File: config.mk
export PLATFORM = ihp-sg13g2
export DESIGN_NAME = apb_master_flat
export DESIGN_NICKNAME = d
export VERILOG_FILES = /design/src/rtl/apb_master_if.sv /design/src/rtl/apb_master.sv /design/src/flat_wrapper.sv
export SDC_FILE = /design/constraint.sdc
export NUM_CORES = 1
export LEC_CHECK = 0
export BUFFER_PORTS_ARGS = -buffer_cell sg13g2_buf_2
export CORE_ASPECT_RATIO = 0.7
export CORE_MARGIN = 30
export CORE_UTILIZATION = 35
export DETAILED_ROUTE_END_ITERATION = 10
export GPL_TIMING_DRIVEN = 0
export PLACE_DENSITY = 0.83
export SYNTH_ARGS = -nofsm -noshare
export SYNTH_HDL_FRONTEND = slang
export SYNTH_SLANG_ARGS = --single-unit
File: constraint.sdc
create_clock -name PCLK -period 1.58 [get_ports PCLK]
set_input_delay 0 -clock PCLK [delete_from_list [all_inputs] [get_ports PCLK]]
set_output_delay 0 -clock PCLK [all_outputs]
set_load 0.1 [all_outputs]
File: src/rtl/apb_master_if.sv
// CPU data-port and APB peripheral-bus signals of the apb_master bridge.
// master: the bridge side; slave: the CPU + peripheral side.
interface apb_master_if;
    logic        transfer;
    logic        write;
    logic [31:0] addr;
    logic [31:0] wdata;
    logic [2:0]  strb;
    logic [31:0] rdata;
    logic        ready;
    logic        err;

    logic [31:0] PADDR;
    logic        PWRITE;
    logic [31:0] PWDATA;
    logic [2:0]  PSTRB;
    logic        PENABLE;
    logic        PSEL0, PSEL1, PSEL2, PSEL3, PSEL4;
    logic [31:0] PRDATA0, PRDATA1, PRDATA2, PRDATA3, PRDATA4;
    logic        PREADY0, PREADY1, PREADY2, PREADY3, PREADY4;

    modport master (
        input  transfer, write, addr, wdata, strb,
        output rdata, ready, err,
        output PADDR, PWRITE, PWDATA, PSTRB, PENABLE,
        output PSEL0, PSEL1, PSEL2, PSEL3, PSEL4,
        input  PRDATA0, PRDATA1, PRDATA2, PRDATA3, PRDATA4,
        input  PREADY0, PREADY1, PREADY2, PREADY3, PREADY4
    );

    modport slave (
        output transfer, write, addr, wdata, strb,
        input  rdata, ready, err,
        input  PADDR, PWRITE, PWDATA, PSTRB, PENABLE,
        input  PSEL0, PSEL1, PSEL2, PSEL3, PSEL4,
        output PRDATA0, PRDATA1, PRDATA2, PRDATA3, PRDATA4,
        output PREADY0, PREADY1, PREADY2, PREADY3, PREADY4
    );
endinterface

File: src/rtl/apb_master.sv
// CPU load/store to APB bridge: five decoded slots, unmapped-address and
// slave-timeout error completion so the core is never left waiting.
module apb_master #(
    parameter int TIMEOUT = 255
) (
    input logic          PCLK,
    input logic          PRESET,
    apb_master_if.master bus
);

    // state  | meaning
    // IDLE   | waiting for a CPU transfer request
    // SETUP  | PSEL asserted, PENABLE low
    // ACCESS | PENABLE high, waiting for PREADY / unmapped / timeout
    typedef enum logic [1:0] {ST_IDLE, ST_SETUP, ST_ACCESS} state_t;

    localparam logic [7:0] C_TO_LAST = 8'(TIMEOUT - 1);

    state_t      r_state, w_next;
    logic [7:0]  r_cnt;
    logic [4:0]  r_sel;
    logic [31:0] r_paddr, r_pwdata;
    logic        r_pwrite;
    logic [2:0]  r_pstrb;

    logic [4:0]  w_dec;
    logic        w_active, w_mapped, w_sel_ready, w_timeout;
    logic [31:0] w_sel_rdata;
    logic        w_ready, w_err;
    logic [31:0] w_rdata;

    always_comb begin
        w_dec = 5'b00000;
        case (bus.addr[31:12])
            20'h10000: w_dec = 5'b00001;
            20'h10001: w_dec = 5'b00010;
            20'h10002: w_dec = 5'b00100;
            20'h10003: w_dec = 5'b01000;
            20'h10004: w_dec = 5'b10000;
            default:   w_dec = 5'b00000;
        endcase
    end

    // r_sel is one-hot for a mapped slot and all-zero for an unmapped address
    assign w_mapped    = |r_sel;
    assign w_sel_ready = |(r_sel & {bus.PREADY4, bus.PREADY3, bus.PREADY2,
                                    bus.PREADY1, bus.PREADY0});
    assign w_sel_rdata = ({32{r_sel[0]}} & bus.PRDATA0) |
                         ({32{r_sel[1]}} & bus.PRDATA1) |
                         ({32{r_sel[2]}} & bus.PRDATA2) |
                         ({32{r_sel[3]}} & bus.PRDATA3) |
                         ({32{r_sel[4]}} & bus.PRDATA4);
    assign w_timeout   = (r_cnt == C_TO_LAST);

    always_ff @(posedge PCLK or posedge PRESET) begin
        if (PRESET) r_state <= ST_IDLE;
        else        r_state <= w_next;
    end

    always_comb begin
        w_next  = r_state;
        w_ready = 1'b0;
        w_err   = 1'b0;
        w_rdata = 32'd0;
        case (r_state)
            ST_IDLE:  if (bus.transfer) w_next = ST_SETUP;
            ST_SETUP: w_next = ST_ACCESS;
            ST_ACCESS: begin
                if (!w_mapped) begin
                    w_ready = 1'b1;
                    w_err   = 1'b1;
                    w_next  = ST_IDLE;
                end else if (w_sel_ready) begin
                    w_ready = 1'b1;
                    w_rdata = w_sel_rdata;
                    w_next  = ST_IDLE;
                end else if (w_timeout) begin
                    w_ready = 1'b1;
                    w_err   = 1'b1;
                    w_next  = ST_IDLE;
                end
            end
            default: w_next = ST_IDLE;
        endcase
    end

    always_ff @(posedge PCLK or posedge PRESET) begin
        if (PRESET) begin
            r_cnt <= 8'd0;
        end else if (r_state == ST_SETUP) begin
            r_cnt <= 8'd0;
        end else if (r_state == ST_ACCESS && w_next == ST_ACCESS) begin
            r_cnt <= r_cnt + 8'd1;
        end
    end

    // request fields are held through IDLE until the next accepted transfer
    always_ff @(posedge PCLK or posedge PRESET) begin
        if (PRESET) begin
            r_paddr  <= 32'd0;
            r_pwdata <= 32'd0;
            r_pwrite <= 1'b0;
            r_pstrb  <= 3'd0;
            r_sel    <= 5'd0;
        end else if (r_state == ST_IDLE && bus.transfer) begin
            r_paddr  <= bus.addr;
            r_pwdata <= bus.wdata;
            r_pwrite <= bus.write;
            r_pstrb  <= bus.strb;
            r_sel    <= w_dec;
        end
    end

    assign w_active    = (r_state != ST_IDLE);
    assign bus.PSEL0   = w_active & r_sel[0];
    assign bus.PSEL1   = w_active & r_sel[1];
    assign bus.PSEL2   = w_active & r_sel[2];
    assign bus.PSEL3   = w_active & r_sel[3];
    assign bus.PSEL4   = w_active & r_sel[4];
    assign bus.PENABLE = (r_state == ST_ACCESS);
    assign bus.PADDR   = r_paddr;
    assign bus.PWDATA  = r_pwdata;
    assign bus.PWRITE  = r_pwrite;
    assign bus.PSTRB   = r_pstrb;
    assign bus.ready   = w_ready;
    assign bus.err     = w_err;
    assign bus.rdata   = w_rdata;

endmodule

File: src/flat_wrapper.sv
// flat-port wrapper written by rule: the top's interface ports become plain ports
module apb_master_flat 
#(
    parameter int TIMEOUT = 255
)
  (PCLK, PRESET, bus_transfer, bus_write, bus_addr, bus_wdata, bus_strb, bus_rdata, bus_ready, bus_err, bus_PADDR, bus_PWRITE, bus_PWDATA, bus_PSTRB, bus_PENABLE, bus_PSEL0, bus_PSEL1, bus_PSEL2, bus_PSEL3, bus_PSEL4, bus_PRDATA0, bus_PRDATA1, bus_PRDATA2, bus_PRDATA3, bus_PRDATA4, bus_PREADY0, bus_PREADY1, bus_PREADY2, bus_PREADY3, bus_PREADY4);
  apb_master_if bus_i ();
  input logic PCLK;
  input logic PRESET;
  input wire logic [$bits(bus_i.transfer)-1:0] bus_transfer;
  input wire logic [$bits(bus_i.write)-1:0] bus_write;
  input wire logic [$bits(bus_i.addr)-1:0] bus_addr;
  input wire logic [$bits(bus_i.wdata)-1:0] bus_wdata;
  input wire logic [$bits(bus_i.strb)-1:0] bus_strb;
  output wire logic [$bits(bus_i.rdata)-1:0] bus_rdata;
  output wire logic [$bits(bus_i.ready)-1:0] bus_ready;
  output wire logic [$bits(bus_i.err)-1:0] bus_err;
  output wire logic [$bits(bus_i.PADDR)-1:0] bus_PADDR;
  output wire logic [$bits(bus_i.PWRITE)-1:0] bus_PWRITE;
  output wire logic [$bits(bus_i.PWDATA)-1:0] bus_PWDATA;
  output wire logic [$bits(bus_i.PSTRB)-1:0] bus_PSTRB;
  output wire logic [$bits(bus_i.PENABLE)-1:0] bus_PENABLE;
  output wire logic [$bits(bus_i.PSEL0)-1:0] bus_PSEL0;
  output wire logic [$bits(bus_i.PSEL1)-1:0] bus_PSEL1;
  output wire logic [$bits(bus_i.PSEL2)-1:0] bus_PSEL2;
  output wire logic [$bits(bus_i.PSEL3)-1:0] bus_PSEL3;
  output wire logic [$bits(bus_i.PSEL4)-1:0] bus_PSEL4;
  input wire logic [$bits(bus_i.PRDATA0)-1:0] bus_PRDATA0;
  input wire logic [$bits(bus_i.PRDATA1)-1:0] bus_PRDATA1;
  input wire logic [$bits(bus_i.PRDATA2)-1:0] bus_PRDATA2;
  input wire logic [$bits(bus_i.PRDATA3)-1:0] bus_PRDATA3;
  input wire logic [$bits(bus_i.PRDATA4)-1:0] bus_PRDATA4;
  input wire logic [$bits(bus_i.PREADY0)-1:0] bus_PREADY0;
  input wire logic [$bits(bus_i.PREADY1)-1:0] bus_PREADY1;
  input wire logic [$bits(bus_i.PREADY2)-1:0] bus_PREADY2;
  input wire logic [$bits(bus_i.PREADY3)-1:0] bus_PREADY3;
  input wire logic [$bits(bus_i.PREADY4)-1:0] bus_PREADY4;
  assign bus_i.transfer = bus_transfer;
  assign bus_i.write = bus_write;
  assign bus_i.addr = bus_addr;
  assign bus_i.wdata = bus_wdata;
  assign bus_i.strb = bus_strb;
  assign bus_rdata = bus_i.rdata;
  assign bus_ready = bus_i.ready;
  assign bus_err = bus_i.err;
  assign bus_PADDR = bus_i.PADDR;
  assign bus_PWRITE = bus_i.PWRITE;
  assign bus_PWDATA = bus_i.PWDATA;
  assign bus_PSTRB = bus_i.PSTRB;
  assign bus_PENABLE = bus_i.PENABLE;
  assign bus_PSEL0 = bus_i.PSEL0;
  assign bus_PSEL1 = bus_i.PSEL1;
  assign bus_PSEL2 = bus_i.PSEL2;
  assign bus_PSEL3 = bus_i.PSEL3;
  assign bus_PSEL4 = bus_i.PSEL4;
  assign bus_i.PRDATA0 = bus_PRDATA0;
  assign bus_i.PRDATA1 = bus_PRDATA1;
  assign bus_i.PRDATA2 = bus_PRDATA2;
  assign bus_i.PRDATA3 = bus_PRDATA3;
  assign bus_i.PRDATA4 = bus_PRDATA4;
  assign bus_i.PREADY0 = bus_PREADY0;
  assign bus_i.PREADY1 = bus_PREADY1;
  assign bus_i.PREADY2 = bus_PREADY2;
  assign bus_i.PREADY3 = bus_PREADY3;
  assign bus_i.PREADY4 = bus_PREADY4;
  apb_master #(.TIMEOUT(TIMEOUT)) u_core (.PCLK(PCLK), .PRESET(PRESET), .bus(bus_i));
endmodule
After elaboration in Yosys (flattened, before gate mapping):

Index checks and enable logic that the tools add are counted.

* divide/modulo/power cells: 0
* $mul: 0
* reduce and logical (&&, ||, !) cells: 7
* multiplexer cells: 18
* bitwise operators: 15
* $add $sub $neg: 1
* shift operators: 0
* eq/ne operators: 9
* order comparisons: 0

Operators by type and width (number)
* AND 32 bit: 5
* OR 32 bit: 4
* == test 20 x 17 -> 1 bit (second input constant): 5
* 2-to-1 mux 32 bit: 3
* case mux 5 bit (5 select lines): 1
* 2-to-1 mux 8 bit: 2
* OR reduction 5 bit: 2
* adder 8 x 1 -> 8 bit (second input constant): 1
* == test 8 bit (second input constant): 1
* 2-to-1 mux 2 bit: 4
* 2-to-1 mux 1 bit: 7
* case mux 2 bit (3 select lines): 1
* AND 1 bit: 5
* AND 5 bit: 1
* == test 2 bit (second input constant): 2
* nonzero test 2 bit: 2
* == test 2 x 1 -> 1 bit (second input constant): 1
* logical AND 1 bit: 2
* zero test 2 bit: 1

* memory bits (read-only): 0
* register bits after elaboration: 83
* latch bits: 0
* memories: 0
* bits in writable memories: 0
* output and inout port bits: 108
* word-level logic and storage cells: 57
* input bits: 236

Depth between registers and ports, before layout:

Gate-level depths: netlist of run 1.

* depth in word-level cells: 9
* depth in mapped cells: 7
* depth with buffers taken out: 5

Worst setup path after synthesis of run 1:

No wires, ideal clock.

* kind: register to output
* start point: register u_core.r_state[1]
* end point: output port bus_rdata[22]
* data arrival time: 1637 ps
* stages on the path, launching flop included: 5
* slack: -57 ps
* data required time: 1580 ps
* buffers on the path: 1
* cells stage by stage: dfrbpq_1 > nor2b_2 > nand2_1 > buf_1 > a21oi_1

* longest elaborated chain between the ends: 2

Ends and longest elaborated chain
* from (decl): line apb_master.sv:19 `state_t r_state, w_next;`
* from (signal assigned): line apb_master.sv:57 `else r_state <= w_next;`
* == test 2 bit
* named net bus_PENABLE: line flat_wrapper.sv:22 `output wire logic [$bits(bus_i.PENABLE)-1:0] bus_PENABLE;`
* 2-to-1 mux 32 bit: line apb_master.sv:65 `case (r_state)`
* to (decl): line flat_wrapper.sv:15 `output wire logic [$bits(bus_i.rdata)-1:0] bus_rdata;`

The timed path passes the listed nets, and every way through them passes these cells.

Worst setup path in the final report of run 1:

* start point: register u_core.r_sel[3]
* end point: output port bus_rdata[8]

* longest elaborated chain between the ends: 6
* elaborated cells on any way between the ends: 9
* those cells by class: mux (3); bitwise (4); reduce/logical (2)

Ends and longest elaborated chain
* from (decl): line apb_master.sv:21 `logic [4:0] r_sel;`
* from (signal assigned): line apb_master.sv:110 `r_sel <= w_dec;`
* AND 32 bit: line apb_master.sv:51 `({32{r_sel[3]}} & bus.PRDATA3) |`
* OR 32 bit: line apb_master.sv:50 `({32{r_sel[2]}} & bus.PRDATA2) |`
* OR 32 bit: line apb_master.sv:51
* 2-to-1 mux 32 bit: line apb_master.sv:73 `end else if (w_sel_ready) begin`
* 2-to-1 mux 32 bit *: line apb_master.sv:69 `if (!w_mapped) begin`
* 2-to-1 mux 32 bit *: line apb_master.sv:65

Mark *: on every way between the ends. The rest lies on a longest branch, timed or not.

==> results.sh, run 1 <==
export IMPL_multiInputGateArea_mm2=0.003487
export IMPL_yosys_cell_types_count=31
export IMPL_cts_made_buffers=17
export IMPL_dp_slack_ps=6.741
export IMPL_drtIter0Drc=336
export IMPL_port_buffers=343
export IMPL_crit_family="buffers and inverters"
export IMPL_drc=0
export IMPL_end_kind="primary output"
export IMPL_io_pins=344
export IMPL_htreeDepth=4
export IMPL_clk_latency_ps=290
export IMPL_die_h_um=185.4
export IMPL_synth_top_cell_area_share=0.5173
export IMPL_clock_skew_ps=6.950
export IMPL_cts_sinks=83
export IMPL_p_per_area_mw_per_mm2=627.1
export IMPL_seq_area_mm2=0.004066
export IMPL_critPathMaxStageDelay_ps=220
export IMPL_path_max_fanout=8
export IMPL_power_leakage_nw=678.8
export IMPL_total_power_mw=8.564
export IMPL_clock_path_buffers=2
export IMPL_core_mm2=0.02227
export IMPL_crit_slowest_cell="buf_2"
export IMPL_synthSimpleGateAreaFrac=0.1154
export IMPL_yosysWarnings=1
export IMPL_synth_compound_area_frac=0.1591
export IMPL_synthCells=399
export IMPL_use_metal3=0.1518
export IMPL_crit_required_ps=1580
export IMPL_antenna_left=0
export IMPL_busiest_layer="Metal2"
export IMPL_core_rowCount=33
export IMPL_via_per_inst=5.891
export IMPL_nFillCells=1102
export IMPL_metal2_usage=0.2448
export IMPL_tritoncts="built"
export IMPL_hp_class="input pin to async pin"
export IMPL_path_clk_slew_ps=30
export IMPL_synthXorXnorAreaFrac=0.001847
export IMPL_layout_setup_ws_ps=87.85
export IMPL_crit_chain="buf_8 -> buf_2 -> buf_1 -> buf_1 -> and2_1 -> a221oi_1 -> a21oi_1 -> buf_2"
export IMPL_taps=0
export IMPL_die_area_mm2=0.04433
export IMPL_hold_violations=0
export IMPL_gr_total_overflow=0
export IMPL_wl_per_cell_um=38.43
export IMPL_vias=5237
export IMPL_slew_headroom=0.8894
export IMPL_run_status="complete, but fails checks"
export IMPL_finalWirelength_um=34170
export IMPL_muxShareOfSynthArea=0.1616
export IMPL_synth_comb_area_leader="multiplexers"
export IMPL_maxCapViolCount=0
export IMPL_drt_pass1_iterations=4
export IMPL_final_setup_viol_count=0
export IMPL_metal4_usage=0.002796
export IMPL_syn_to_final_growth_pct=73.69
export IMPL_grt_util_all_layers=0.09694
export IMPL_antenna_found_initial=0
export IMPL_grt_pass1_wl_um=46140
export IMPL_timing_critical_path_buf_inv=5
export IMPL_ys_seq_elements=83
export IMPL_dp_hpwl_um=26950
export IMPL_netlist_top_cells_area="dfrbpq_1, mux2_1, a221oi_1"
export IMPL_die_width_um=239.1
export IMPL_syn_num_nets=635
export IMPL_start_util=0.3530
export IMPL_avgSynthCellArea_um2=19.70
export IMPL_violations="max-fanout violations"
export IMPL_grt_pass1_vias=5281
export IMPL_fmax_mhz=670.2
export IMPL_routabilityCongestion=0.6450
export IMPL_ir_drop_uv=8796
export IMPL_synth_top_area_cell="dfrbpq_1"
export IMPL_period_share=0.9444
export IMPL_criticalPathCategory="register to primary output"
export IMPL_slew_viol_final=0
export IMPL_fin_crit_ps=1492
export IMPL_drive_gt1_frac=0.4522
export IMPL_num_nets_final=1114
export IMPL_fanout_violations=1
export IMPL_hold_slack_ps=72.21
export IMPL_synthesis_area_mm2=0.007862
export IMPL_num_antenna_cells=0
export IMPL_worstMarginPinSlew_ps=277.3
export IMPL_grt_start_max_net_pins=17
export IMPL_yosysSeqAreaShare=0.5173
export IMPL_cp_data_arrival_time_ps=1490
export IMPL_start_kind="register"
export IMPL_rrSetupSlack_ps=120
export IMPL_clock_root_buffer="buf_8"
-- layout make-up --
type                       count  share of cell area
clock buffer                  17             0.05488
multi-input combinational    279              0.2554
inverter                       4            0.001860
buffer                        33             0.02485
timing repair buffer         460              0.3601
sequential                    83              0.2978
clock inverter                13            0.005182
-- cell usage in the layout (no fill, tap or decap), types with 3 or more instances in the layout --
cell type,instances
buf_2,332
dfrbpq_1,83
mux2_1,70
dlygate4sd3_1,69
buf_1,55
a22oi_1,34
and2_1,32
a221oi_1,32
a21oi_1,27
buf_8,21
buf_4,17
buf_16,16
nand2_1,15
inv_1,15
nand3_1,10
o21ai_1,10
a21oi_2,7
nand2b_1,6
nor2b_1,6
nor4_1,5
nor2_1,4
nand4_1,3
or3_1,3
-- power by group --
group	switching [mW]	total (mW)	internal, mW
logic	2.00	2.76	0.764
registers	0.166	3.56	3.40
clock network	0.700	2.24	1.54
total	2.86	8.56	5.70
-- through the flow --
stage | util | cells | TNS, ps | cell area [µm²]
floorplan | - | 399 | -1663 | 7864
global placement | 0.4928 | 742 | 0 | 10980
detailed placement | 0.5077 | 788 | 0 | 11310
CTS | 0.6047 | 887 | 0 | 13470
global route | 0.6131 | 889 | -6.577 | 13660
finish | 0.6131 | 889 | 0 | 13660
-- kinds of logic (layout without fill, tap and decap cells) --
logic type | count (synthesis) | count (layout)
mux | 70 | 70
xor+xnor | 1 | 1
buf+inv | 37 | 527
compound gates | 111 | 111
flops | 83 | 83
simple gates | 97 | 97
-- worst reg2reg max path: cells and delay by family, from the launching register on --
kind / cells / stage delay, ps
simple gates: 3 / 570
buf+inv: 4 / 420
flops: 1 / 180
compound gates: 2 / 170
-- repair_timing --
item	CTS	global route
setup buffers	0	2
hold endpoints to repair	73	0
endpoints found under the setup margin	31	69
resized for setup	40	29
hold buffers	69	0
pin swaps	0	4
-- cell usage after synthesis --
library cell / count
nand2_1: 16
mux2_1: 70
a221oi_1: 32
or4_1: 1
xnor2_1: 1
a21o_1: 1
and2_1: 32
nor4_2: 1
buf_1: 19
or2_1: 2
nor4_1: 5
a22oi_1: 34
inv_1: 3
buf_8: 4
a21oi_2: 1
buf_4: 1
nand3_1: 10
buf_2: 9
nand2b_1: 6
a21oi_1: 33
nor2b_2: 1
inv_2: 1
dfrbpq_1: 83
o21ai_1: 10
nor2_1: 5
nand3b_1: 1
nor3_2: 2
or3_1: 3
nand4_1: 3
nor3_1: 2
nor2b_1: 7
-- final timing paths --
path                                      startpoint  depth (start not counted)               endpoint
min in group PCLK                       bus_transfer                          4   u_core.bus.PADDR[28]
worst min-delay path                          PRESET                          3        u_core.r_sel[2]
max in group asynchronous                     PRESET                          7  u_core.bus.PWDATA[10]
worst max-delay path                 u_core.r_sel[3]                          8           bus_rdata[8]
worst min register to register  u_core.bus.PADDR[14]                          2   u_core.bus.PADDR[14]
worst max register to register       u_core.r_sel[3]                          9        u_core.r_cnt[2]
-- per-layer routing --
| layer | routed length, µm | vias up | part of all wire |
|---|---|---|---|
| Metal4 | 997 | 6 | 0.029 |
| Metal1 | - | 2546 | - |
| Metal2 | 18280 | 2505 | 0.53 |
| Metal5 | 89 | - | 0.0026 |
| Metal3 | 14800 | 180 | 0.43 |
-- registers in the layout, indices dropped and copies added, names as in the netlist --
name / cells
u_core.r_cnt: 8
u_core.bus.PWDATA: 32
u_core.bus.PSTRB: 3
u_core.bus.PADDR: 32
u_core.r_state: 2
u_core.bus.PWRITE: 1
u_core.r_sel: 5
Note: power is estimated with default switching activity, not from simulation.
==> run 2, diff against run 1 <==
Settings changed: CAP_MARGIN set to 40, PLACE_DENSITY 0.83 to 0.8.
Clock period 1.58 ns to 1.4 ns, I/O delays scaled along.
==> results.sh, run 2 (synthesized netlist as in run 1, its figures left out) <==
export IMPL_run_status="complete, but fails checks"
export IMPL_violations="max-fanout violations"
export IMPL_grt_pass1_vias=5418
export IMPL_worstMarginPinSlew_ps=249.1
export IMPL_path_max_fanout=8
export IMPL_grt_util_all_layers=0.09584
export IMPL_finalWirelength_um=34060
export IMPL_hold_slack_ps=90.57
export IMPL_crit_required_ps=1400
export IMPL_htreeDepth=4
export IMPL_core_rowCount=33
export IMPL_grt_pass1_wl_um=45980
export IMPL_criticalPathCategory="register to primary output"
export IMPL_crit_slowest_cell="dfrbpq_2"
export IMPL_reg2regPathDepth=9
export IMPL_crit_chain="buf_16 -> nor4_1 -> nor2b_2 -> o21ai_1 -> nor2_2 -> buf_8"
export IMPL_path_clk_slew_ps=30
export IMPL_die_width_um=239.1
export IMPL_cp_depth=6
export IMPL_slew_viol_final=0
export IMPL_final_common_cell="buf_2"
export IMPL_fanout_violations=1
export IMPL_antenna_left=0
export IMPL_taps=0
export IMPL_crit_family="simple AND/OR/NAND/NOR gates"
export IMPL_hold_violations=0
export IMPL_total_power_mw=9.664
export IMPL_drive_gt1_frac=0.4877
export IMPL_layout_setup_ws_ps=73.41
export IMPL_io_pins=344
export IMPL_routabilityCongestion=0.6288
export IMPL_period_share=0.9476
export IMPL_cts_made_buffers=17
export IMPL_grt_start_max_net_pins=17
export IMPL_final_util=0.6376
export IMPL_clock_path_buffers=2
export IMPL_dp_slack_ps=-190.4
export IMPL_vias=5256
export IMPL_power_leakage_nw=665.5
export IMPL_via_per_inst=5.892
export IMPL_ir_drop_uv=14240
export IMPL_tritoncts="built"
export IMPL_instances_no_fill=892
export IMPL_dp_cells=786
export IMPL_clock_skew_ps=3.810
export IMPL_end_kind="primary output"
export IMPL_die_h_um=185.4
export IMPL_cts_sinks=83
export IMPL_wl_per_cell_um=38.18
export IMPL_die_area_mm2=0.04433
export IMPL_hp_class="input pin to async pin"
export IMPL_maxCapViolCount=0
export IMPL_cp_data_arrival_time_ps=1330
export IMPL_antenna_found_initial=0
export IMPL_critPathMaxStageDelay_ps=200
export IMPL_fmax_mhz=753.8
export IMPL_rsz0062_at_grt="true"
export IMPL_port_buffers=343
export IMPL_drc=0
export IMPL_final_setup_viol_count=0
export IMPL_timing_critical_path_buf_inv=2
export IMPL_num_nets_final=1117
export IMPL_clock_root_buffer="buf_8"
export IMPL_slew_headroom=0.9007
export IMPL_start_util=0.3530
export IMPL_clk_latency_ps=290
export IMPL_drtIter0Drc=355
export IMPL_final_cell_mix="buf_2, dfrbpq_1, mux2_1"
export IMPL_num_antenna_cells=0
export IMPL_start_kind="register"
export IMPL_drt_pass1_iterations=5
export IMPL_syn_to_final_growth_pct=80.64
export IMPL_core_mm2=0.02227
export IMPL_fin_crit_ps=1327
export IMPL_p_per_area_mw_per_mm2=680.5
export IMPL_gr_total_overflow=0
export IMPL_dp_hpwl_um=26950
## run 2: changes by cell type in the layout (fill, tap and decap cells not counted), sizes merged
cell,previous run,this run
buf,441,444
## run 2: timing repair
| item | CTS | global route |
|---|---|---|
| hold buffers | 69 | 0 |
| pin swaps | 4 | 6 |
| setup endpoints to repair | 84 | 81 |
| resized for setup | 99 | 47 |
| setup buffers | 7 | 5 |
| endpoints found under the hold margin | 72 | 0 |
## run 2: layer usage
layer	vias up	global-route usage	wire length [µm]
Metal5	-	0	34
Metal4	2	0.003595	1178
Metal3	190	0.1431	13850
Metal2	2515	0.2502	19000
Metal1	2549	-	-
## run 2: final timing paths
check / end / slack, ps / startpoint
worst max-delay path: bus_err / 70 / u_core.r_sel[1]
worst min-delay path: u_core.r_sel[3] / 90 / PRESET
worst max register to register: u_core.r_cnt[2] / 90 / u_core.r_sel[1]
worst min register to register: u_core.bus.PADDR[14] / 290 / u_core.bus.PADDR[14]
max in group asynchronous: u_core.bus.PADDR[9] / 640 / PRESET
min in group PCLK: u_core.bus.PADDR[27] / 90 / bus_transfer
## run 2: per-stage QoR
| stage | TNS (ps) | instance area, µm² |
|---|---|---|
| finish | 0 | 14200 |
| floorplan | -7319 | 7873 |
| detailed placement | -7816 | 11300 |
| CTS | -149.4 | 13870 |
| global placement | 0 | 10980 |
| global route | -95.57 | 14200 |
## run 2: power breakdown
group / internal, mW / switching, mW
combinational: 0.876 / 2.25
clock: 1.74 / 0.790
sequential: 3.83 / 0.181
## run 2: area by class of cell
class / instances / area, µm²
Inverter: 4 / 25.40
Clock buffer: 17 / 749.3
Clock inverter: 13 / 70.76
Timing Repair Buffer: 467 / 5383
Fill cell: 1041 / 8072
Multi-Input combinational cell: 279 / 3607
Buffer: 29 / 292.1
Sequential cell: 83 / 4073
## run 2: tightest hold or removal path, stage by stage
cell and delay (ps):
buf_2 60, inv_2 50, buf_1 140
==> run 3, diff against run 2 <==
Settings changed: SETUP_SLACK_MARGIN set to 0.5.
==> results.sh, run 3 (synthesized netlist as in run 1, its figures left out) <==
export IMPL_dp_hpwl_um=28370
export IMPL_fin_crit_ps=1384
export IMPL_grt_start_max_net_pins=17
export IMPL_fmax_mhz=722.3
export IMPL_final_setup_tns_ps=0
export IMPL_violations="max-fanout violations"
export IMPL_hold_slack_ps=66.41
export IMPL_power_leakage_nw=606.6
export IMPL_antenna_found_initial=0
export IMPL_taps=0
export IMPL_drt_pass1_iterations=5
export IMPL_nFillCells=799
export IMPL_core_mm2=0.02227
export IMPL_instances_no_fill=942
export IMPL_drive_gt1_frac=0.5340
export IMPL_hold_path_depth=5
export IMPL_core_rowCount=33
export IMPL_fanout_violations=1
export IMPL_die_h_um=185.4
export IMPL_ir_drop_uv=9991
export IMPL_criticalPathCategory="register to primary output"
export IMPL_final_common_cell="buf_2"
export IMPL_start_kind="register"
export IMPL_slew_viol_final=0
export IMPL_grt_pass1_wl_um=54400
export IMPL_via_per_inst=6.174
export IMPL_reg2regPathDepth=9
export IMPL_final_cell_mix="buf_2, dfrbpq_1, buf_8"
export IMPL_drc=0
export IMPL_die_area_mm2=0.04433
export IMPL_die_width_um=239.1
export IMPL_wl_per_cell_um=43.70
export IMPL_clock_skew_ps=7.596
export IMPL_rsz0062_at_grt="true"
export IMPL_clock_root_buffer="buf_8"
export IMPL_worstMarginPinSlew_ps=282.2
export IMPL_grt_pass1_vias=5855
export IMPL_tritoncts="built"
export IMPL_num_antenna_cells=0
export IMPL_run_status="complete, but fails checks"
export IMPL_hold_violations=0
export IMPL_routabilityCongestion=0.6777
export IMPL_period_share=0.9889
export IMPL_cp_data_arrival_time_ps=1380
export IMPL_crit_required_ps=1400
export IMPL_path_max_fanout=7
export IMPL_grt_util_all_layers=0.1152
export IMPL_clk_latency_ps=300
export IMPL_dp_cells=788
export IMPL_slew_headroom=0.8875
export IMPL_vias=5816
export IMPL_path_clk_slew_ps=30
export IMPL_drtIter0Drc=500
export IMPL_io_pins=344
export IMPL_p_per_area_mw_per_mm2=612.9
export IMPL_total_power_mw=10.12
export IMPL_antenna_left=0
export IMPL_finalWirelength_um=41160
export IMPL_clock_path_buffers=2
export IMPL_cts_sinks=83
export IMPL_syn_to_final_growth_pct=109.9
export IMPL_port_buffers=343
export IMPL_end_kind="primary output"
export IMPL_num_nets_final=1167
export IMPL_hp_class="input pin to register"
export IMPL_maxCapViolCount=0
export IMPL_gr_total_overflow=0
export IMPL_final_util=0.7410
export IMPL_htreeDepth=4
export IMPL_cts_made_buffers=17
export IMPL_final_setup_viol_count=0
export IMPL_start_util=0.3530
## run 3: changes by cell type in the layout (fill, tap and decap cells not counted), moves of 3 or more
cell     change
buf_16      +32
nor4_1       -3
a21oi_2      +6
a21oi_1      -6
buf_8       +39
buf_2       -17
nor2b_2      +5
nor4_2       +3
nor2b_1      -5
## run 3: timing repair
action,CTS,global route
hold endpoints to repair,73,0
pin swaps,17,15
setup endpoints to repair,118,121
resized for setup,239,43
hold buffers,69,0
setup buffers,37,18
## run 3: path summary, 6_finish.rpt
kind | slack, ps | end | startpoint
min in group asynchronous | 80 | u_core.r_state[1] | PRESET
worst min register to register | 300 | u_core.bus.PADDR[14] | u_core.bus.PADDR[14]
worst max register to register | 50 | u_core.r_cnt[7] | u_core.r_sel[0]
worst max-delay path | 20 | bus_rdata[29] | u_core.r_sel[3]
max in group asynchronous | 610 | u_core.bus.PWDATA[6] | PRESET
worst min-delay path | 70 | u_core.r_state[0] | bus_transfer
## run 3: layout make-up
class	instances	area [µm²]	share of cell area
Sequential cell	83	4072	0.2467
Clock inverter	13	70.76	0.004287
Timing Repair Buffer	513	6920	0.4193
Buffer	33	929.0	0.05628
Inverter	4	56.25	0.003408
Multi-Input combinational cell	279	3709	0.2247
Clock buffer	17	749.3	0.04540
## run 3: per-layer routing
layer	GRT usage	vias to the layer above	wire, µm
Metal1	-	2661	-
Metal2	0.2599	2814	18670
Metal3	0.1990	341	19960
Metal4	0.009087	0	2530
Metal5	0.0005397	-	0
## run 3: metrics by stage
step | cell area [µm²] | worst slack, ps
final | 16510 | 15.58
after global routing | 16510 | -61.68
after CTS | 15820 | 28.97
after detailed placement | 11590 | -198.8
after global placement | 11260 | 158.0
after floorplan | 8145 | -82.09
## run 3: critical path, cell delays in order, from the launching register on
cell	delay, ps
dfrbpq_2	180
buf_8	80
buf_16	70
buf_8	70
buf_8	70
buf_16	70
buf_16	70
and2_1	60
a221oi_1	140
a21oi_2	130
buf_8	130
## run 3: report_power, final
part | total, mW | switching (mW) | internal, mW
logic | 3.51 | 2.38 | 1.13
clock network | 2.56 | 0.826 | 1.74
registers | 4.04 | 0.208 | 3.84
total | 10.1 | 3.41 | 6.70
